The PDK used here is ASAP7 with modified .lib files: the timing, capacitance and power values were changed, while the .lef, .gds and wire RC files are unchanged. All results below are for the modified .lib, and differ from what the original PDK gives.

### src/rtl/io_input_conditioner.sv
// Synchronises and debounces 4 active-low keys and 10 switches onto io_input_bus.
// Optional IO_KEY_EDGE_EN adds a registered one-cycle key_press_pulse per debounced press.
module io_debounce_lane #(
    parameter int   SYNC_STAGES     = 2,
    parameter int   DEBOUNCE_CYCLES = 50000,
    parameter int   CNT_WIDTH       = 16,
    parameter logic RST_VAL         = 1'b0
) (
    input  logic clock,
    input  logic reset,
    input  logic raw,
    output logic stable
);
    localparam logic [CNT_WIDTH-1:0] CNT_MAX = CNT_WIDTH'(DEBOUNCE_CYCLES - 1);

    logic [SYNC_STAGES-1:0] sync_q;
    logic [CNT_WIDTH-1:0]   cnt;
    logic                   sync;

    assign sync = sync_q[SYNC_STAGES-1];

    // Any return to the stable level restarts the count, so glitches never accumulate.
    always_ff @(posedge clock or posedge reset) begin
        if (reset) begin
            sync_q <= {SYNC_STAGES{RST_VAL}};
            stable <= RST_VAL;
            cnt    <= '0;
        end else begin
            sync_q <= {sync_q[SYNC_STAGES-2:0], raw};
            if (sync == stable) begin
                cnt <= '0;
            end else if (cnt == CNT_MAX) begin
                stable <= sync;
                cnt    <= '0;
            end else begin
                cnt <= cnt + CNT_WIDTH'(1);
            end
        end
    end
endmodule

module io_input_conditioner #(
    parameter int SYNC_STAGES     = 2,
    parameter int DEBOUNCE_CYCLES = 50000,
    parameter int CNT_WIDTH       = 16
) (
    input  logic        clock,
    input  logic        reset,
    input  logic [3:0]  key_n_in,
    input  logic [9:0]  sw_in,
    output logic [13:0] io_input_bus,
    output logic [3:0]  key_press_pulse
);
    // Keys idle high (released), switches idle low.
    localparam logic [13:0] LANE_RST = {4'hF, 10'h000};

    logic [13:0] raw;
    logic [13:0] stable;

    assign raw = {key_n_in, sw_in};

    for (genvar i = 0; i < 14; i++) begin : g_lane
        io_debounce_lane #(
            .SYNC_STAGES    (SYNC_STAGES),
            .DEBOUNCE_CYCLES(DEBOUNCE_CYCLES),
            .CNT_WIDTH      (CNT_WIDTH),
            .RST_VAL        (LANE_RST[i])
        ) u_lane (
            .clock  (clock),
            .reset  (reset),
            .raw    (raw[i]),
            .stable (stable[i])
        );
    end

    assign io_input_bus = {~stable[13:10], stable[9:0]};

`ifdef IO_KEY_EDGE_EN
    logic [3:0] key_prev;

    always_ff @(posedge clock or posedge reset) begin
        if (reset) begin
            key_prev        <= 4'b0;
            key_press_pulse <= 4'b0;
        end else begin
            key_prev        <= io_input_bus[13:10];
            key_press_pulse <= io_input_bus[13:10] & ~key_prev;
        end
    end
`else
    assign key_press_pulse = 4'b0;
`endif
endmodule

### config.mk
export PLATFORM = asap7
export DESIGN_NAME = io_input_conditioner
export DESIGN_NICKNAME = d
export VERILOG_FILES = /design/src/rtl/io_input_conditioner.sv
export SDC_FILE = /design/constraint.sdc
export NUM_CORES = 1
export LEC_CHECK = 0
export BC_NLDM_LIB_FILES = /design/modified/asap7sc7p5t_AO_RVT_FF_nldm_211120.lib /design/modified/asap7sc7p5t_INVBUF_RVT_FF_nldm_220122.lib /design/modified/asap7sc7p5t_OA_RVT_FF_nldm_211120.lib /design/modified/asap7sc7p5t_SIMPLE_RVT_FF_nldm_211120.lib /design/modified/asap7sc7p5t_SEQ_RVT_FF_nldm_220123.lib
export BUFFER_PORTS_ARGS = -buffer_cell BUFx2_ASAP7_75t_R
export CAP_MARGIN = 20
export CORE_MARGIN = 1
export CORE_UTILIZATION = 45
export CORNER = BC
export DETAILED_ROUTE_END_ITERATION = 10
export GPL_TIMING_DRIVEN = 0
export PLACE_DENSITY = 0.73
export SLEW_MARGIN = 20
export SYNTH_ARGS = -nofsm -noshare
export SYNTH_HDL_FRONTEND = slang
export SYNTH_SLANG_ARGS = --single-unit
### constraint.sdc
# times in ps, capacitances in fF
create_clock -name clock -period 1456 [get_ports clock]
set_input_delay 145.6 -clock clock [delete_from_list [all_inputs] [get_ports clock]]
set_output_delay 145.6 -clock clock [all_outputs]
set_load 1 [all_outputs]
### asap7_excerpts/config.mk
# Excerpt of asap7/config.mk
# The design's config.mk overrides what is set with ?=.
export DONT_USE_CELLS          = *x1p*_ASAP7* *xp*_ASAP7*
export DONT_USE_CELLS          += SDF* ICG*
export IO_PLACER_H             ?= M4
export IO_PLACER_V             ?= M5
export PLACE_DENSITY ?= 0.60
export MIN_ROUTING_LAYER       ?= M2
export MIN_CLK_ROUTING_LAYER   ?= M4
export MAX_ROUTING_LAYER       ?= M7
### asap7_excerpts/tech.lef
# Excerpt of asap7/lef/asap7_tech_1x_201209.lef
LAYER M1
  TYPE ROUTING ;
  DIRECTION VERTICAL ;
  PITCH 0.036 ;
  WIDTH 0.018 ;
END M1
LAYER M2
  TYPE ROUTING ;
  DIRECTION HORIZONTAL ;
  WIDTH 0.018 ;
  PITCH 0.045 0.036 ;
END M2
LAYER M3
  TYPE ROUTING ;
  DIRECTION VERTICAL ;
  PITCH 0.036 ;
  WIDTH 0.018 ;
END M3
LAYER M4
  TYPE ROUTING ;
  DIRECTION HORIZONTAL ;
  PITCH 0.048 ;
  WIDTH 0.024 ;
END M4
LAYER M5
  TYPE ROUTING ;
  DIRECTION VERTICAL ;
  PITCH 0.048 ;
  WIDTH 0.024 ;
END M5
LAYER M6
  TYPE ROUTING ;
  DIRECTION HORIZONTAL ;
  PITCH 0.064 ;
  WIDTH 0.032 ;
END M6
LAYER M7
  TYPE ROUTING ;
  DIRECTION VERTICAL ;
  PITCH 0.064 ;
  WIDTH 0.032 ;
  TYPE ROUTING ;
  DIRECTION VERTICAL ;
END M7
# Excerpt of asap7/lef/asap7sc7p5t_28_R_1x_220121a.lef
SITE asap7sc7p5t
  CLASS CORE ;
  SIZE 0.054 BY 0.270 ;
END asap7sc7p5t
### asap7_excerpts/setRC.tcl
# Excerpt of asap7/setRC.tcl
# Resistance in kohm and capacitance in fF, per um of wire. Final timing uses extracted values instead.
set_layer_rc -layer M2 -resistance 4.62311E-02 -capacitance 1.84542E-01
set_layer_rc -layer M3 -resistance 3.63251E-02 -capacitance 1.53955E-01
set_layer_rc -layer M4 -resistance 2.03083E-02 -capacitance 1.89434E-01
set_layer_rc -layer M5 -resistance 1.93005E-02 -capacitance 1.71593E-01
set_layer_rc -layer M6 -resistance 1.18619E-02 -capacitance 1.76146E-01
set_layer_rc -layer M7 -resistance 1.25311E-02 -capacitance 1.47030E-01
set_wire_rc -signal -resistance 3.23151E-02 -capacitance 1.73323E-01
set_wire_rc -clock -resistance 5.13971E-02 -capacitance 1.44549E-01
### asap7_excerpts/modified/cells.lib
/* modified .lib: these are not the original PDK's values */
/* Excerpt of the modified library that the flow read. It holds, for a selection of cell families,
   the type with the most total area after synthesis (run 1). Some cells of the worst setup path
   after layout (run 1) are included. Delay tables are given for some arcs of that path, cut to the
   rows and columns near its slews and loads. Further tables are examples, with their first few
   index points only. Units and nominal conditions, the same in each file, are given once. Other
   cells, attributes and tables are omitted. */
/* /design/modified/asap7sc7p5t_AO_RVT_FF_nldm_211120.lib (modified) */
library (asap7sc7p5t_AO_RVT_FF_nldm_211120) {
  delay_model : table_lookup;
  capacitive_load_unit (1,ff);
  leakage_power_unit : "1pW";
  time_unit : "1ps";
  voltage_unit : "1V";
  nom_voltage : 0.77;
  lu_table_template (delay_template_7x7_x1) {
    variable_1 : input_net_transition;
    variable_2 : total_output_net_capacitance;
  }
  cell (AOI21x1_ASAP7_75t_R) {
    area : 0.11664;
    leakage_power () {
      value : 95.3353;
    }
    pin (Y) {
      direction : output;
      function : "(!A1 * !B) + (!A2 * !B)";
      timing () {
        related_pin : "A1";
        timing_sense : negative_unate;
        timing_type : combinational;
        cell_rise (delay_template_7x7_x1) {
          index_1 ("5, 10, 20");
          index_2 ("0.36, 0.72");
          values ( \
            "4.59547, 5.39336", \
            "5.31943, 6.20645", \
            "6.30993, 7.33129" \
          );
        }
      }
    }
    pin (A1) {
      direction : input;
      capacitance : 0.929842;
    }
    pin (A2) {
      direction : input;
      capacitance : 0.817327;
    }
    pin (B) {
      direction : input;
      capacitance : 0.931215;
    }
  }
}
/* /design/modified/asap7sc7p5t_INVBUF_RVT_FF_nldm_220122.lib (modified) */
library (asap7sc7p5t_INVBUF_RVT_FF_nldm_211120) {
  lu_table_template (delay_template_7x7_x1) {
    variable_1 : input_net_transition;
    variable_2 : total_output_net_capacitance;
  }
  cell (BUFx2_ASAP7_75t_R) {
    area : 0.0729;
    leakage_power () {
      value : 95.6765;
    }
    pin (Y) {
      direction : output;
      function : "A";
      timing () {
        related_pin : "A";
        timing_sense : positive_unate;
        timing_type : combinational;
        cell_rise (delay_template_7x7_x1) {
          index_1 ("5, 10, 20, 40");
          index_2 ("1.44, 2.88");
          values ( \
            "15.1429, 17.872", \
            "16.9625, 19.6846", \
            "20.1871, 22.8922", \
            "24.5649, 27.3571" \
          );
        }
      }
    }
    pin (A) {
      direction : input;
      capacitance : 0.628976;
    }
  }
  cell (INVx1_ASAP7_75t_R) {
    area : 0.04374;
    leakage_power () {
      value : 27.0714;
    }
    pin (Y) {
      direction : output;
      function : "!A";
      timing () {
        related_pin : "A";
        timing_sense : negative_unate;
        timing_type : combinational;
        cell_rise (delay_template_7x7_x1) {
          index_1 ("20, 40");
          index_2 ("0.72, 1.44, 2.88");
          values ( \
            "8.86007, 11.7857, 16.3958", \
            "11.8143, 15.6939, 21.8695" \
          );
        }
      }
    }
    pin (A) {
      direction : input;
      capacitance : 0.567484;
    }
  }
}
/* /design/modified/asap7sc7p5t_OA_RVT_FF_nldm_211120.lib (modified) */
library (asap7sc7p5t_OA_RVT_FF_nldm_211120) {
  lu_table_template (delay_template_7x7_x1) {
    variable_1 : input_net_transition;
    variable_2 : total_output_net_capacitance;
  }
  power_lut_template (power_template_7x7_x1) {
    variable_1 : input_transition_time;
    variable_2 : total_output_net_capacitance;
  }
  cell (OAI21x1_ASAP7_75t_R) {
    area : 0.11664;
    leakage_power () {
      value : 106.227;
    }
    pin (Y) {
      direction : output;
      function : "(!A1 * !A2) + (!B)";
      timing () {
        related_pin : "A1";
        timing_sense : negative_unate;
        timing_type : combinational;
        cell_rise (delay_template_7x7_x1) {
          index_1 ("5, 10, 20");
          index_2 ("0.72, 1.44");
          values ( \
            "10.1401, 12.6883", \
            "12.1423, 14.6505", \
            "15.4837, 18.5861" \
          );
        }
      }
      internal_power () {
        related_pin : "B";
        when : "(!A1 * A2)";
        rise_power (power_template_7x7_x1) {
          index_1 ("5, 10");
          index_2 ("0.72, 1.44, 2.88");
          values ( \
            "0.578347, 0.58953, 0.605084", \
            "0.564949, 0.571697, 0.585955" \
          );
        }
      }
    }
    pin (A1) {
      direction : input;
      capacitance : 1.35074;
    }
    pin (A2) {
      direction : input;
      capacitance : 1.17602;
    }
    pin (B) {
      direction : input;
      capacitance : 1.50299;
    }
  }
}
/* /design/modified/asap7sc7p5t_SIMPLE_RVT_FF_nldm_211120.lib (modified) */
library (asap7sc7p5t_SIMPLE_RVT_FF_nldm_250407) {
  lu_table_template (delay_template_7x7) {
    variable_1 : input_net_transition;
    variable_2 : total_output_net_capacitance;
  }
  power_lut_template (power_template_7x7) {
    variable_1 : input_transition_time;
    variable_2 : total_output_net_capacitance;
  }
  cell (AND3x1_ASAP7_75t_R) {
    area : 0.08748;
    cell_leakage_power : 56.7444;
    leakage_power () {
      value : 56.7444;
    }
    pin (Y) {
      direction : output;
      function : "(A * B * C)";
      timing () {
        related_pin : "A";
        timing_sense : positive_unate;
        timing_type : combinational;
        cell_rise (delay_template_7x7) {
          index_1 ("5, 10, 20");
          index_2 ("0.72, 1.44, 2.88");
          values ( \
            "19.0809, 22.1821, 27.4775", \
            "20.6021, 23.686, 28.9732", \
            "23.6175, 26.7175, 32.0214" \
          );
        }
      }
    }
    pin (A) {
      direction : input;
      capacitance : 0.627189;
    }
    pin (B) {
      direction : input;
      capacitance : 0.587949;
    }
    pin (C) {
      direction : input;
      capacitance : 0.6196;
    }
  }
  cell (NAND2x1_ASAP7_75t_R) {
    area : 0.08748;
    cell_leakage_power : 46.0044;
    leakage_power () {
      value : 46.0044;
    }
    pin (Y) {
      direction : output;
      function : "(!A) + (!B)";
      timing () {
        related_pin : "A";
        timing_sense : negative_unate;
        timing_type : combinational;
        cell_rise (delay_template_7x7) {
          index_1 ("5, 10");
          index_2 ("0.72, 1.44");
          values ( \
            "8.84063, 11.1232", \
            "10.7091, 13.0053" \
          );
        }
      }
    }
    pin (A) {
      direction : input;
      capacitance : 0.884764;
    }
    pin (B) {
      direction : input;
      capacitance : 0.886051;
    }
  }
  cell (NOR3x1_ASAP7_75t_R) {
    area : 0.16038;
    cell_leakage_power : 52.3656;
    leakage_power () {
      value : 52.3656;
    }
    pin (Y) {
      direction : output;
      function : "(!A * !B * !C)";
      timing () {
        related_pin : "A";
        timing_sense : negative_unate;
        timing_type : combinational;
        cell_rise (delay_template_7x7) {
          index_1 ("5, 10");
          index_2 ("0.72, 1.44, 2.88");
          values ( \
            "5.69772, 7.45075, 10.8209", \
            "6.85491, 8.63144, 12.011" \
          );
        }
      }
    }
    pin (A) {
      direction : input;
      capacitance : 1.30606;
    }
    pin (B) {
      direction : input;
      capacitance : 1.27081;
    }
    pin (C) {
      direction : input;
      capacitance : 1.23505;
    }
  }
  cell (OR4x1_ASAP7_75t_R) {
    area : 0.10206;
    cell_leakage_power : 60.7782;
    leakage_power () {
      value : 60.7782;
    }
    pin (Y) {
      direction : output;
      function : "(A) + (B) + (C) + (D)";
      timing () {
        related_pin : "A";
        timing_sense : positive_unate;
        timing_type : combinational;
        cell_rise (delay_template_7x7) {
          index_1 ("5, 10, 20");
          index_2 ("0.72, 1.44");
          values ( \
            "9.56564, 11.5407", \
            "10.9324, 12.9098", \
            "12.8164, 14.8333" \
          );
        }
      }
      internal_power () {
        related_pin : "D";
        rise_power (power_template_7x7) {
          index_1 ("5, 10");
          index_2 ("0.72, 1.44, 2.88");
          values ( \
            "0.608962, 0.628789, 0.646893", \
            "0.603687, 0.623842, 0.640507" \
          );
        }
      }
    }
    pin (A) {
      direction : input;
      capacitance : 0.65693;
    }
    pin (B) {
      direction : input;
      capacitance : 0.613645;
    }
    pin (C) {
      direction : input;
      capacitance : 0.612334;
    }
    pin (D) {
      direction : input;
      capacitance : 0.630443;
    }
  }
  cell (TIEHIx1_ASAP7_75t_R) {
    area : 0.04374;
    cell_leakage_power : 0.544853;
    leakage_power () {
      value : 0.544853;
    }
    pin (H) {
      direction : output;
      function : "1";
    }
  }
  cell (XOR2x2_ASAP7_75t_R) {
    area : 0.16038;
    cell_leakage_power : 186.11;
    leakage_power () {
      value : 186.11;
    }
    pin (Y) {
      direction : output;
      function : "(A * !B) + (!A * B)";
      timing () {
        related_pin : "A";
        timing_sense : non_unate;
        timing_type : combinational;
        cell_rise (delay_template_7x7) {
          index_1 ("5, 10, 20");
          index_2 ("1.44, 2.88, 5.76");
          values ( \
            "30.7469, 34.188, 40.0458", \
            "32.7, 36.1466, 42.0032", \
            "36.0967, 39.5461, 45.4064" \
          );
        }
      }
    }
    pin (A) {
      direction : input;
      capacitance : 0.826536;
    }
    pin (B) {
      direction : input;
      capacitance : 0.897844;
    }
  }
}
/* /design/modified/asap7sc7p5t_SEQ_RVT_FF_nldm_220123.lib (modified) */
library (asap7sc7p5t_SEQ_RVT_FF_nldm_220123) {
  lu_table_template (delay_template_7x7) {
    variable_1 : input_net_transition;
    variable_2 : total_output_net_capacitance;
  }
  power_lut_template (passive_power_template_7x1) {
    variable_1 : input_transition_time;
  }
  cell (DFFASRHQNx1_ASAP7_75t_R) {
    area : 0.37908;
    leakage_power () {
      value : 253.592;
    }
    pin (QN) {
      direction : output;
      function : "IQN";
      timing () {
        related_pin : "CLK";
        timing_sense : non_unate;
        timing_type : rising_edge;
        cell_fall (delay_template_7x7) {
          index_1 ("10, 20");
          index_2 ("1.44, 2.88");
          values ( \
            "50.3735, 57.9534", \
            "53.7287, 61.3189" \
          );
        }
      }
    }
    pin (CLK) {
      direction : input;
      capacitance : 0.538373;
      internal_power () {
        when : "(!D * !RESETN * !SETN * !QN)";
        rise_power (passive_power_template_7x1) {
          index_1 ("5, 10");
          values ( \
            "0.398055, 0.392295" \
          );
        }
      }
    }
    pin (D) {
      direction : input;
      capacitance : 0.667069;
    }
    pin (RESETN) {
      direction : input;
      capacitance : 0.859113;
    }
    pin (SETN) {
      direction : input;
      capacitance : 1.24597;
    }
    ff (IQN,IQNN) {
      clear : "!SETN";
      clocked_on : "CLK";
      next_state : "!D";
      preset : "!RESETN";
    }
  }
}
Results with the modified .lib:
### After elaboration in Yosys (flattened, before gate mapping)

Cells that the tools add are included.

| word-level totals | value |
|---|---|
| bits in registers | 266 |
| output and inout port bits | 18 |
| word-level logic and storage cells | 141 |

| operators by class | value |
|---|---|
| $add $sub $neg | 14 |
| eq/ne operators | 28 |
| muxes and demuxes | 28 |
| bitwise operators | 15 |
| reduce and logical (&&, ||, !) cells | 14 |

Operators by type and width:

| operator | number |
|---|---|
| 2-to-1 mux 16 bit | 28 |
| adder 16 x 1 -> 16 bit, second input constant | 14 |
| equality test 16 bit, second input constant | 14 |
| AND reduction 2 bit | 14 |
| equality test 1 bit | 14 |
| NOT 1 bit | 14 |
| NOT 4 bit | 1 |

### Depth between registers and ports, before layout

Gate-level depths: netlist (run 1).

| depth | value |
|---|---|
| word-level depth | 3 |
| depth in mapped cells | 6 |
| mapped depth without buffers | 4 |

### Hierarchy

A second synthesis (run 1) with hierarchy kept.

| second synthesis, totals | value |
|---|---|
| cell total of the unflattened synthesis | 1207 |
| area, all modules | 190.386 sq um |

Modules (own cells, without submodules):

| module | times used | cells an instance | area an instance (sq um) |
|---|---|---|---|
| io_debounce_lane (g_lane[10].u_lane ...) | 13 | 85 | 13.501 |
| io_debounce_lane (g_lane[0].u_lane) | 1 | 83 | 13.516 |
| io_input_conditioner | 1 | 19 | 1.356 |

### Worst setup path after synthesis (run 1)

No wires, ideal clock.

| path | value |
|---|---|
| path type | register to register |
| start point | register g_lane[2].u_lane.cnt[0] |
| end point | register g_lane[2].u_lane.cnt[9] |
| library setup time | 18.1 ps |
| arrival | 208.4 ps |
| required time | 1437.9 ps |
| setup slack | 1229.5 ps |
| stages on the path, launching flop included | 6 |
| buffers on the path | 1 |
| clock period less this slack | 226.5 ps |
| cells stage by stage | DFFASRHQNx1 > OR5x1 > OR4x2 > BUFx6f > OAI21x1 > AND4x2 |

| between the ends | value |
|---|---|
| cells in the longest elaborated chain, start to end | 3 |
| elaborated cells between the ends (all ways) | 4 |

RTL lines:

| item | line | source |
|---|---|---|
| start: declaration | 17 | `logic [CNT_WIDTH-1:0] cnt;` |
| start signal: assignment | 36 | `cnt <= cnt + CNT_WIDTH'(1);` |
| adder 16 x 1 -> 16 bit / equality test 16 bit (equally long branches) | 36, 32 |  |
| 2-to-1 mux 16 bit (*) | 32 | `end else if (cnt == CNT_MAX) begin` |
| 2-to-1 mux 16 bit (*) | 30 | `if (sync == stable) begin` |

Mark *: on every way between the ends. The rest lies on a longest branch, timed or not.
A chain may end at the register's enable or synchronous reset.

### Final worst setup path (run 1)

| path | value |
|---|---|
| start point | register g_lane[1].u_lane.stable |
| end point | output port io_input_bus[1] |

RTL lines:

| item | line | source |
|---|---|---|
| start: declaration | 12 | `output logic stable` |
| start signal: assignment | 33 | `stable <= sync;` |
| end: declaration | 51 | `output logic [13:0] io_input_bus,` |

No word-level cell between the ends.

### The excerpt's cells in the synthesized netlist (run 1)

Cells by type:

| cell | number | total area (sq um) |
|---|---|---|
| DFFASRHQNx1 | 266 | 100.835 |
| OAI21x1 | 89 | 10.381 |
| OR4x1 | 100 | 10.206 |
| AND3x1 | 108 | 9.448 |
| XOR2x2 | 45 | 7.217 |
| NAND2x1 | 76 | 6.648 |
| INVx1 | 124 | 5.424 |
| BUFx2 | 34 | 2.479 |
| NOR3x1 | 11 | 1.764 |
| AOI21x1 | 10 | 1.166 |
| TIEHIx1 | 1 | 0.044 |
| other types (20) | 349 | 35.881 |
| all cells | 1213 | 191.494 |

### Slew, load and delay along the final worst setup path (run 1)

Loads are pin plus wire capacitance. Wire resistance can move a delay away from a plain table lookup.

| start of the path | value |
|---|---|
| path type | register to output |
| launch clock arrival | 94.4 ps |

Arc by arc:

| cell | arc | transitions | input wire delay (ps) | input slew (ps) | fanout | load capacitance (fF) | arc delay (ps) | output arrival (ps) |
|---|---|---|---|---|---|---|---|---|
| DFFASRHQNx1 | CLK->QN | rise->fall | 0.0 | 15.4 | 3 | 2.84 | 59.4 | 153.8 |
| INVx1 | A->Y | fall->rise | 0.2 | 32.4 | 1 | 1.16 | 12.8 | 166.8 |
| BUFx2 | A->Y | rise->rise | 0.2 | 15.4 | 1 | 0.70 | 17.3 | 184.2 |
| BUFx2 | A->Y | rise->rise | 0.1 | 6.7 | 1 | 1.24 | 15.3 | 199.6 |

| at the end point | value |
|---|---|
| arrival | 199.8 ps |
| required time | 1310.4 ps |
| setup slack | 1110.6 ps |

Results with the modified .lib:
==> impl_metrics.env, run 1 <==
export IMPL_outcome="finished clean"
export IMPL_rr_worst_depth=5
export IMPL_timing_rr_end="g_lane[2].u_lane.cnt[15]$_DFF_PP0_"
export IMPL_drive_above_1_share=0.2079
export IMPL_yosysSeqAreaShare=0.5266
export IMPL_drt_iter0_drc=303
export IMPL_design_area_sq_um=218.1
export IMPL_setup_tns_ps=0
export IMPL_grt_max_degree=46
export IMPL_path_clk_slew_ps=15
export IMPL_critical_path_top_delay_family="flip-flops"
export IMPL_wl_per_cell_um=1.752
export IMPL_synth_seq_cells=266
export IMPL_cpPeakStageDelay_ps=59
export IMPL_hold_path_class="flip-flop to flip-flop"
export IMPL_syn_instance_count=1213
export IMPL_finalHoldViolations=0
export IMPL_crit_type="flip-flop to primary output"
export IMPL_swShare=0.2829
export IMPL_htreeDepth=1
export IMPL_ff2ff_setup_slack_ps=1212
export IMPL_dr_wl_m4_um=206
export IMPL_end_kind="primary output"
export IMPL_rr_startpoint="g_lane[2].u_lane.cnt[0]$_DFF_PP0_"
export IMPL_slew_violations=0
export IMPL_worstSetupStartpointType="flip-flop"
export IMPL_first_pass_iters=4
export IMPL_cp_common_cell="BUFx2"
export IMPL_netlist_area_sq_um=191.5
export IMPL_tightest_slew_ps=102.9
export IMPL_wl_m3_um=1543
export IMPL_clock_sinks=266
export IMPL_n_antenna_cell=0
export IMPL_combPwrFrac=0.079
export IMPL_overflow=0
export IMPL_whs_ps=33.25
export IMPL_power_frac_clock=0.475
export IMPL_setup_violations=0
export IMPL_cp_num_cells=3
export IMPL_startpoint="g_lane[1].u_lane.stable$_DFFE_PP0P_"
export IMPL_cts_buffers_inserted=30
export IMPL_rsz0062_at_grt="no"
export IMPL_vdd_ir_drop_max_mv=0.7707
export IMPL_place_congestion=0.5647
export IMPL_grt_use_total=0.07150
export IMPL_dpl_cell_area_sq_um=211.7
export IMPL_io_pins=34
export IMPL_drv_cap=0
export IMPL_leakagePower_nw=103.4
export IMPL_m2_length_um=1195
export IMPL_post_cts_setup_buffers=0
export IMPL_initial_core_util=0.4536
export IMPL_hold_buffers=0
export IMPL_finalClockSkew_ps=8.278
export IMPL_p_sw_w=0.0001301
export IMPL_core_sq_um=422.2
export IMPL_period_share=0.2372
export IMPL_intPower_w=0.0003296
export IMPL_power_density_nw_per_um2=2107
export IMPL_ant_nets=0
export IMPL_rows=76
export IMPL_vias=12250
export IMPL_syn_area_per_cell_sq_um=0.1579
export IMPL_cts_root_buf="BUFx4"
export IMPL_grt_first_pass_wirelength_um=5169
export IMPL_cts_tree="built"
export IMPL_crit_slowest_cell="DFFASRHQNx1"
export IMPL_die_height_um=22.63
export IMPL_crit_fanout=3
export IMPL_clock_latency_ps=96
export IMPL_die_area_sq_um=512.0
export IMPL_ys_types=31
export IMPL_max_freq_mhz=2895
export IMPL_place_hpwl_um=2075
export IMPL_seqPwrFrac=0.446
export IMPL_drt_vias_per_instance=7.120
export IMPL_slew_headroom=0.6784
export IMPL_cts_resized=0
export IMPL_path_cells="INVx1 -> BUFx2 -> BUFx2"
export IMPL_synth_warning_count=1
export IMPL_crit_end="io_input_bus[1]"
export IMPL_die_w_um=22.63
export IMPL_critical_path_buf_inv_count=3
export IMPL_routed_wirelength_um=3013
export IMPL_layout_area_overhead_vs_synth_pct=13.92
export IMPL_crit_required_ps=1310
export IMPL_drc=0
export IMPL_period_minus_slack_ps=345.4
export IMPL_worstPathArrival_ps=200
export IMPL_nets=1564
export IMPL_port_buffers=29
export IMPL_grt_pass1_vias=11450
export IMPL_clock_path_buffers=3
[cells in the final DEF, fill, tap and decap left out]
cell type / netlist / layout
NAND3x1: 2 / 2
NOR2x1: 9 / 9
INVx6: 0 / 1
BUFx3: 4 / 4
NOR3x1: 11 / 11
OA21x2: 11 / 11
OAI21x1: 89 / 89
OR2x2: 36 / 36
AO31x2: 2 / 2
BUFx16f: 0 / 6
BUFx6f: 2 / 2
BUFx8: 0 / 27
AND5x1: 7 / 7
BUFx2: 34 / 63
AND4x1: 45 / 45
OA211x2: 28 / 28
AND4x2: 6 / 6
INVx3: 0 / 8
OR5x1: 30 / 30
INVx2: 0 / 8
TIEHIx1: 1 / 266
AND3x1: 108 / 108
BUFx4f: 2 / 2
AND2x2: 49 / 49
INVx1: 124 / 128
DFFASRHQNx1: 266 / 266
OA31x2: 4 / 4
XOR2x2: 45 / 45
NAND2x1: 76 / 76
OR3x1: 86 / 86
OR4x1: 100 / 100
AO21x1: 5 / 5
TIELOx1: 1 / 4
INVx4: 0 / 1
AOI21x1: 10 / 10
OR4x2: 2 / 2
XNOR2x2: 18 / 18
BUFx4: 0 / 3
[routing by layer]
metal  part of all wire  track usage
M7                    0            0
M6                    0            0
M5                0.023      0.01257
M4                0.068      0.01515
M3                 0.51       0.1477
M2                 0.40       0.1745
[logic make-up (layout without fill, tap and decap cells)]
| group | Yosys count | after routing | synth area share |
|---|---|---|---|
| simple gates | 567 | 567 | 0.2819 |
| flops | 266 | 266 | 0.5266 |
| buf+inv | 166 | 253 | 0.04584 |
| compound gates | 149 | 149 | 0.09251 |
| xor+xnor | 63 | 63 | 0.05276 |
| other cells | 2 | 270 | 0.0004568 |
[per-stage QoR]
stage	utilization	std cells	setup WS, ps	power, W
after floorplan	-	1481	519.0	0.0002407
after detailed placement	0.5015	1668	1131	0.0002465
after global routing	0.5167	1720	1096	0.0004754
after CTS	0.5167	1720	1103	0.0004642
after global placement	0.4969	1662	313.2	0.0002448
final	0.5167	1720	1111	0.0004597
[sequential cells by signal (all words and copies together), names as in the netlist]
signal	count
g_lane.u_lane.cnt	224
g_lane.u_lane.sync_q	28
g_lane.u_lane.stable	14
[power by group through the flow]
stage / clock network, W / registers [W] / logic (W)
floorplan: 0 / 0.000211 / 0.0000299
global placement: 0 / 0.000212 / 0.0000331
detailed placement: 0 / 0.000210 / 0.0000361
CTS: 0.000223 / 0.000205 / 0.0000362
global route: 0.000232 / 0.000205 / 0.0000383
finish: 0.000218 / 0.000205 / 0.0000362
[worst min-delay path by stage]
stage,end,start,slack (ps),cells past startpoint
after global routing,g_lane[0].u_lane.sync_q[1]$_DFF_PP0_,g_lane[0].u_lane.sync_q[0]$_DFF_PP0_,36,1
after CTS,g_lane[0].u_lane.sync_q[1]$_DFF_PP0_,g_lane[0].u_lane.sync_q[0]$_DFF_PP0_,34,1
after detailed placement,g_lane[11].u_lane.sync_q[1]$_DFF_PP1_,g_lane[11].u_lane.sync_q[0]$_DFF_PP1_,36,1
after floorplan,g_lane[0].u_lane.sync_q[1]$_DFF_PP0_,g_lane[0].u_lane.sync_q[0]$_DFF_PP0_,36,1
final,g_lane[0].u_lane.sync_q[1]$_DFF_PP0_,g_lane[0].u_lane.sync_q[0]$_DFF_PP0_,33,1
after global placement,g_lane[11].u_lane.sync_q[1]$_DFF_PP1_,g_lane[11].u_lane.sync_q[0]$_DFF_PP1_,36,1
[area by class of cell]
type,instances,area (sq um)
well taps,152,4.432
tie cells,270,11.81
multi-input cells,779,81.79
clock buffers,30,5.030
clock inverters,22,1.400
flip-flops and latches,266,100.8
plain buffers,42,3.353
inverters,124,5.453
repair buffers,35,4.039
fillers,2074,204.0
[cells in the mapped netlist]
master | n | area (sq um)
DFFASRHQNx1 | 266 | 100.8
INVx1 | 124 | 5.424
AND3x1 | 108 | 9.448
OR4x1 | 100 | 10.21
OAI21x1 | 89 | 10.38
OR3x1 | 86 | 7.523
NAND2x1 | 76 | 6.648
AND2x2 | 49 | 4.287
AND4x1 | 45 | 4.593
XOR2x2 | 45 | 7.217
OR2x2 | 36 | 3.149
BUFx2 | 34 | 2.479
OR5x1 | 30 | 3.499
OA211x2 | 28 | 3.266
XNOR2x2 | 18 | 2.887
NOR3x1 | 11 | 1.764
OA21x2 | 11 | 1.123
AOI21x1 | 10 | 1.166
NOR2x1 | 9 | 0.7873
AND5x1 | 7 | 0.8165
AND4x2 | 6 | 0.6998
AO21x1 | 5 | 0.4374
BUFx3 | 4 | 0.3499
OA31x2 | 4 | 0.8748
AO31x2 | 2 | 0.4666
BUFx4f | 2 | 0.2333
BUFx6f | 2 | 0.2916
NAND3x1 | 2 | 0.3208
OR4x2 | 2 | 0.2333
TIEHIx1 | 1 | 0.04374
TIELOx1 | 1 | 0.04374
Note: power is estimated with default switching activity, not from simulation.
==> run 2: changes to the inputs <==
--- a/config.mk
+++ b/config.mk
@@ -5,6 +5,7 @@
 export SDC_FILE = /design/constraint.sdc
 export NUM_CORES = 1
 export LEC_CHECK = 0
+export ABC_AREA = 1
 export BC_NLDM_LIB_FILES = /design/modified/asap7sc7p5t_AO_RVT_FF_nldm_211120.lib /design/modified/asap7sc7p5t_INVBUF_RVT_FF_nldm_220122.lib /design/modified/asap7sc7p5t_OA_RVT_FF_nldm_211120.lib /design/modified/asap7sc7p5t_SIMPLE_RVT_FF_nldm_211120.lib /design/modified/asap7sc7p5t_SEQ_RVT_FF_nldm_220123.lib
 export BUFFER_PORTS_ARGS = -buffer_cell BUFx2_ASAP7_75t_R
 export CAP_MARGIN = 20
@@ -13,7 +14,7 @@
 export CORNER = BC
 export DETAILED_ROUTE_END_ITERATION = 10
 export GPL_TIMING_DRIVEN = 0
-export PLACE_DENSITY = 0.73
+export PLACE_DENSITY = 0.75
 export SLEW_MARGIN = 20
 export SYNTH_ARGS = -nofsm -noshare
 export SYNTH_HDL_FRONTEND = slang
==> constraint.sdc (replaced) <==
# times in ps, capacitances in fF
create_clock -name clock -period 300 [get_ports clock]
set_input_delay 30 -clock clock [delete_from_list [all_inputs] [get_ports clock]]
set_output_delay 30 -clock clock [all_outputs]
set_load 1 [all_outputs]
Results with the modified .lib:
==> impl_metrics.env, run 2 <==
export IMPL_outcome="finished clean"
export IMPL_worstPathArrival_ps=298
export IMPL_grt_max_degree=80
export IMPL_cpPeakStageDelay_ps=41
export IMPL_die_w_um=25.03
export IMPL_whs_ps=5.289
export IMPL_finalPower_w=0.002299
export IMPL_setup_tns_ps=0
export IMPL_yosysTopAreaCell="DFFASRHQNx1"
export IMPL_synthArstFlopShare=1.000
export IMPL_tightest_slew_ps=169.8
export IMPL_drt_vias_per_instance=6.256
export IMPL_crit_fanout=79
export IMPL_clock_path_buffers=3
export IMPL_syn_area_per_cell_sq_um=0.1375
export IMPL_htreeDepth=1
export IMPL_drt_iter0_drc=198
export IMPL_place_congestion=0.5346
export IMPL_die_area_sq_um=626.7
export IMPL_layout_area_overhead_vs_synth_pct=13.21
export IMPL_synthTopCellsByArea="DFFASRHQNx1, NOR2x1, AOI21x1, NAND2x1, INVx1"
export IMPL_period_share=0.7952
export IMPL_routed_wirelength_um=3526
export IMPL_vdd_ir_drop_max_mv=5.622
export IMPL_cts_resized=0
export IMPL_yosysSeqAreaShare=0.4223
export IMPL_cts_root_buf="BUFx8"
export IMPL_largest_reg_flops=224
export IMPL_crit_type="input port to asynchronous set/reset pin"
export IMPL_path_clk_slew_ps=16
export IMPL_reg_largest_list="g_lane.u_lane.cnt (224), g_lane.u_lane.sync_q (28), g_lane.u_lane.stable (14)"
export IMPL_ys_types=24
export IMPL_crit_required_ps=359
export IMPL_max_freq_mhz=4192
export IMPL_layout_common_cells="NOR2x1, INVx1, DFFASRHQNx1, TIEHIx1, AOI21x1"
export IMPL_core_sq_um=527.9
export IMPL_nets=2140
export IMPL_first_pass_iters=3
export IMPL_ys_flop_type="DFFASRHQNx1"
export IMPL_leakagePower_nw=119.3
export IMPL_synth_warning_count=1
export IMPL_dr_wl_m4_um=155
export IMPL_initial_core_util=0.4523
export IMPL_synth_top_area_frac=0.4223
export IMPL_wl_per_cell_um=1.530
export IMPL_wl_m3_um=1885
export IMPL_rsz0062_at_grt="no"
export IMPL_fin_cells=2304
export IMPL_grt_use_total=0.07091
export IMPL_layout_commonest_cell="NOR2x1"
export IMPL_n_antenna_cell=0
export IMPL_post_cts_setup_buffers=0
export IMPL_place_hpwl_um=2563
export IMPL_drv_cap=0
export IMPL_drc=0
export IMPL_vias=14410
export IMPL_path_cells="BUFx2 -> BUFx2 -> BUFx2 -> BUFx2 -> BUFx2 -> INVx8 -> BUFx16f -> BUFx16f -> BUFx16f"
export IMPL_m2_length_um=1426
export IMPL_ant_nets=0
export IMPL_ff2ff_setup_slack_ps=121
export IMPL_finalClockSkew_ps=7.870
export IMPL_slew_headroom=0.4694
export IMPL_worstSetupStartpointType="input port"
export IMPL_slew_violations=0
export IMPL_die_height_um=25.03
export IMPL_drive_above_1_share=0.1265
export IMPL_port_buffers=29
export IMPL_clock_sinks=266
export IMPL_grt_first_pass_wirelength_um=6188
export IMPL_cts_buffers_inserted=16
export IMPL_syn_instance_count=1737
export IMPL_netlist_area_sq_um=238.8
export IMPL_end_kind="asynchronous set/reset pin"
export IMPL_rows=85
export IMPL_hold_path_class="input port to flip-flop"
export IMPL_cp_common_cell="BUFx2"
export IMPL_synthTopCellsByCount="NOR2x1, INVx1, DFFASRHQNx1"
export IMPL_grt_pass1_vias=14130
export IMPL_cts_tree="built"
export IMPL_power_density_nw_per_um2=8504
export IMPL_crit_slowest_cell="BUFx16f"
export IMPL_overflow=0
export IMPL_hold_buffers=67
export IMPL_post_place_cells=2207
export IMPL_top_register="g_lane.u_lane.cnt"
export IMPL_period_minus_slack_ps=238.6
export IMPL_fillerInstances=2670
export IMPL_clock_latency_ps=80
export IMPL_setup_violations=0
export IMPL_io_pins=34
export IMPL_synth_most_common_cell="NOR2x1"
export IMPL_synth_seq_cells=266
export IMPL_finalHoldViolations=0
## run 2: cell families after synthesis
kind of cell              share of synthesized area
DFF                                          0.4223
xor gates and xnor gates                    0.01899
AOI/OAI and AO/OA                            0.1616
and+or+nand+nor                              0.3317
other                                     0.0003664
buffers and inverters                       0.06503
## run 2: worst paths after layout
path	start	to	cells past startpoint
worst max-delay path	reset	g_lane[13].u_lane.stable$_DFFE_PP1P_	9
worst min-delay path	key_n_in[1]	g_lane[11].u_lane.sync_q[0]$_DFF_PP1_	5
worst max register to register	g_lane[10].u_lane.cnt[6]$_DFF_PP0_	g_lane[10].u_lane.cnt[8]$_DFF_PP0_	6
worst min register to register	g_lane[2].u_lane.sync_q[0]$_DFF_PP0_	g_lane[2].u_lane.sync_q[1]$_DFF_PP0_	1
max in group clock	g_lane[1].u_lane.stable$_DFFE_PP0P_	io_input_bus[1]	3
min in group asynchronous	reset	g_lane[10].u_lane.stable$_DFFE_PP1P_	6
## run 2: routing by layer
| metal | share of wire | GRT usage | vias up |
|---|---|---|---|
| M5 | 0.017 | 0.01220 | 0 |
| M4 | 0.044 | 0.009902 | 45 |
| M7 | 0 | 0 | - |
| M2 | 0.40 | 0.1667 | 8202 |
| M6 | 0 | 0 | 0 |
| M1 | - | - | 5837 |
| M3 | 0.53 | 0.1550 | 330 |
## run 2: layout make-up
class / instances / area [sq um] / area share
Timing Repair Buffer: 101 / 8.544 / 0.03161
Clock buffer: 17 / 5.016 / 0.01855
Buffer: 14 / 1.021 / 0.003776
Tap cell: 170 / 4.957 / 0.01834
Inverter: 316 / 14.61 / 0.05405
Sequential cell: 266 / 100.8 / 0.3730
Multi-Input combinational cell: 1139 / 122.3 / 0.4525
Clock inverter: 11 / 1.210 / 0.004477
Tie cell: 270 / 11.81 / 0.04369
## run 2: per-stage QoR
| step | util | setup slack, ps | cell area (sq um) |
|---|---|---|---|
| after floorplan | - | 0.7553 | 250.5 |
| after global placement | 0.4879 | -127.4 | 257.6 |
| after detailed placement | 0.4899 | 76.36 | 258.6 |
| after CTS | 0.5109 | 81.45 | 269.7 |
| after global routing | 0.5120 | 76.47 | 270.3 |
| final | 0.5120 | 61.44 | 270.3 |
## run 2: power by group
group          internal [W]  total, W  switching, W
combinational     0.0000764  0.000198      0.000121
clock              0.000595   0.00112      0.000525
sequential         0.000959  0.000981     0.0000218
## run 2: worst max-delay path: cells and delay by family
kind                   cells  cell delay, ps
buffers and inverters      9             176
==> run 3: changes to the inputs <==
==> constraint.sdc (replaced) <==
# times in ps, capacitances in fF
create_clock -name clock -period 211 [get_ports clock]
set_input_delay 21.1 -clock clock [delete_from_list [all_inputs] [get_ports clock]]
set_output_delay 21.1 -clock clock [all_outputs]
set_load 1 [all_outputs]
Results with the modified .lib:
==> impl_metrics.env, run 3 (synthesis results as in run 2) <==
export IMPL_outcome="finished clean"
export IMPL_drt_iter0_drc=193
export IMPL_largest_reg_flops=224
export IMPL_max_freq_mhz=4870
export IMPL_end_kind="primary output"
export IMPL_initial_core_util=0.4523
export IMPL_timing_rr_end="g_lane[4].u_lane.cnt[1]$_DFF_PP0_"
export IMPL_dp_slack_ps=31.24
export IMPL_die_w_um=25.03
export IMPL_vdd_ir_drop_max_mv=8.800
export IMPL_rr_worst_depth=4
export IMPL_clock_path_buffers=3
export IMPL_design_area_sq_um=270.5
export IMPL_grt_max_degree=91
export IMPL_drive_above_1_share=0.1307
export IMPL_setup_violations=0
export IMPL_io_pins=34
export IMPL_place_hpwl_um=2572
export IMPL_crit_fanout=2
export IMPL_dpl_cell_area_sq_um=258.6
export IMPL_die_height_um=25.03
export IMPL_layout_area_overhead_vs_synth_pct=13.31
export IMPL_rsz0062_at_grt="no"
export IMPL_crit_type="flip-flop to primary output"
export IMPL_leakagePower_nw=119.5
export IMPL_cts_root_buf="BUFx8"
export IMPL_finalHoldViolations=0
export IMPL_worstSetupStartpointType="flip-flop"
export IMPL_drc=0
export IMPL_period_minus_slack_ps=205.4
export IMPL_core_sq_um=527.9
export IMPL_setup_slack_ps=5.648
export IMPL_htreeDepth=1
export IMPL_postLayoutCoreUtil=0.5124
export IMPL_overflow=0
export IMPL_rr_startpoint="g_lane[4].u_lane.stable$_DFFE_PP0P_"
export IMPL_top_register="g_lane.u_lane.cnt"
export IMPL_grt_pass1_vias=14260
export IMPL_rows=85
export IMPL_die_area_sq_um=626.7
export IMPL_ant_nets=0
export IMPL_routed_wirelength_um=3515
export IMPL_first_pass_iters=3
export IMPL_layout_commonest_cell="NOR2x1"
export IMPL_period_share=0.9732
export IMPL_finalPower_w=0.003262
export IMPL_crit_required_ps=190
export IMPL_hold_path_class="input port to asynchronous set/reset pin"
export IMPL_tightest_slew_ps=243.4
export IMPL_clock_sinks=266
export IMPL_n_antenna_cell=0
export IMPL_grt_use_total=0.07049
export IMPL_cts_buffers_inserted=16
export IMPL_finalClockSkew_ps=8.239
export IMPL_wl_per_cell_um=1.520
export IMPL_drt_vias_per_instance=6.286
export IMPL_worstPathArrival_ps=184
export IMPL_slew_violations=0
export IMPL_cts_tree="built"
export IMPL_place_congestion=0.5329
export IMPL_port_buffers=29
export IMPL_startpoint="g_lane[6].u_lane.stable$_DFFE_PP0P_"
export IMPL_clock_latency_ps=81
export IMPL_ff2ff_setup_slack_ps=30
export IMPL_drv_cap=0
export IMPL_layout_common_cells="NOR2x1, INVx1, DFFASRHQNx1, TIEHIx1, AOI21x1"
export IMPL_path_clk_slew_ps=18
export IMPL_power_density_nw_per_um2=12060
export IMPL_reg_largest_list="g_lane.u_lane.cnt (224), g_lane.u_lane.sync_q (28), g_lane.u_lane.stable (14)"
export IMPL_slew_headroom=0.2393
export IMPL_nets=2148
export IMPL_vias=14530
export IMPL_grt_first_pass_wirelength_um=6199
## run 3: cell type report
cell class              instances  area, sq um
fillers                      2701        257.4
clock buffers                  17        5.016
well taps                     170        4.957
inverters                     316        14.64
repair buffers                109        8.733
tie cells                     270        11.81
multi-input cells            1139        122.3
flip-flops and latches        266        100.8
clock inverters                11        1.210
plain buffers                  14        1.021
## run 3: power breakdown
| group | internal, W | switching [W] | total [W] |
|---|---|---|---|
| combinational | 0.000106 | 0.000172 | 0.000278 |
| clock | 0.000846 | 0.000744 | 0.00159 |
| sequential | 0.00136 | 0.0000312 | 0.00139 |
## run 3: worst max-delay path by stage
stage,to,slack [ps],cells after the start
6_report,io_input_bus[6],6,3
5_1_grt,io_input_bus[6],0.03,3
4_1_cts,io_input_bus[2],2,3
3_5_place_dp,g_lane[12].u_lane.stable$_DFFE_PP1P_,31,4
3_3_place_gp,g_lane[12].u_lane.stable$_DFFE_PP1P_,-76,2
2_1_floorplan,g_lane[10].u_lane.stable$_DFFE_PP1P_,24,1
## run 3: timing repair
action	4_1_cts	5_1_grt
setup buffers	0	3
endpoints found under the setup margin	0	4
hold buffers	74	0
endpoints found under the hold margin	106	0
gates resized for setup	0	2
## run 3: critical path: stages, from the launching register on
cell	delay, ps
DFFASRHQNx1	54
INVx1	14
BUFx2	19
BUFx2	16
## run 3: stage by stage
step | hold slack (ps) | TNS, ps | instances
2_1_floorplan | 9.134 | 0 | 2005
3_3_place_gp | 22.37 | -807.3 | 2204
3_5_place_dp | 22.44 | 0 | 2207
4_1_cts | 4.319 | 0 | 2309
5_1_grt | 6.200 | 0 | 2312
6_report | 7.935 | 0 | 2312
## run 3: routing by layer
layer  wire length [um]  GRT usage  up-vias
M1                    -          -     5852
M2                 1416     0.1640     8291
M3                 1883     0.1568      350
M4                  161   0.009093       41
M5                   53    0.01110        0
M6                    0          0        0
M7                    0          0        -
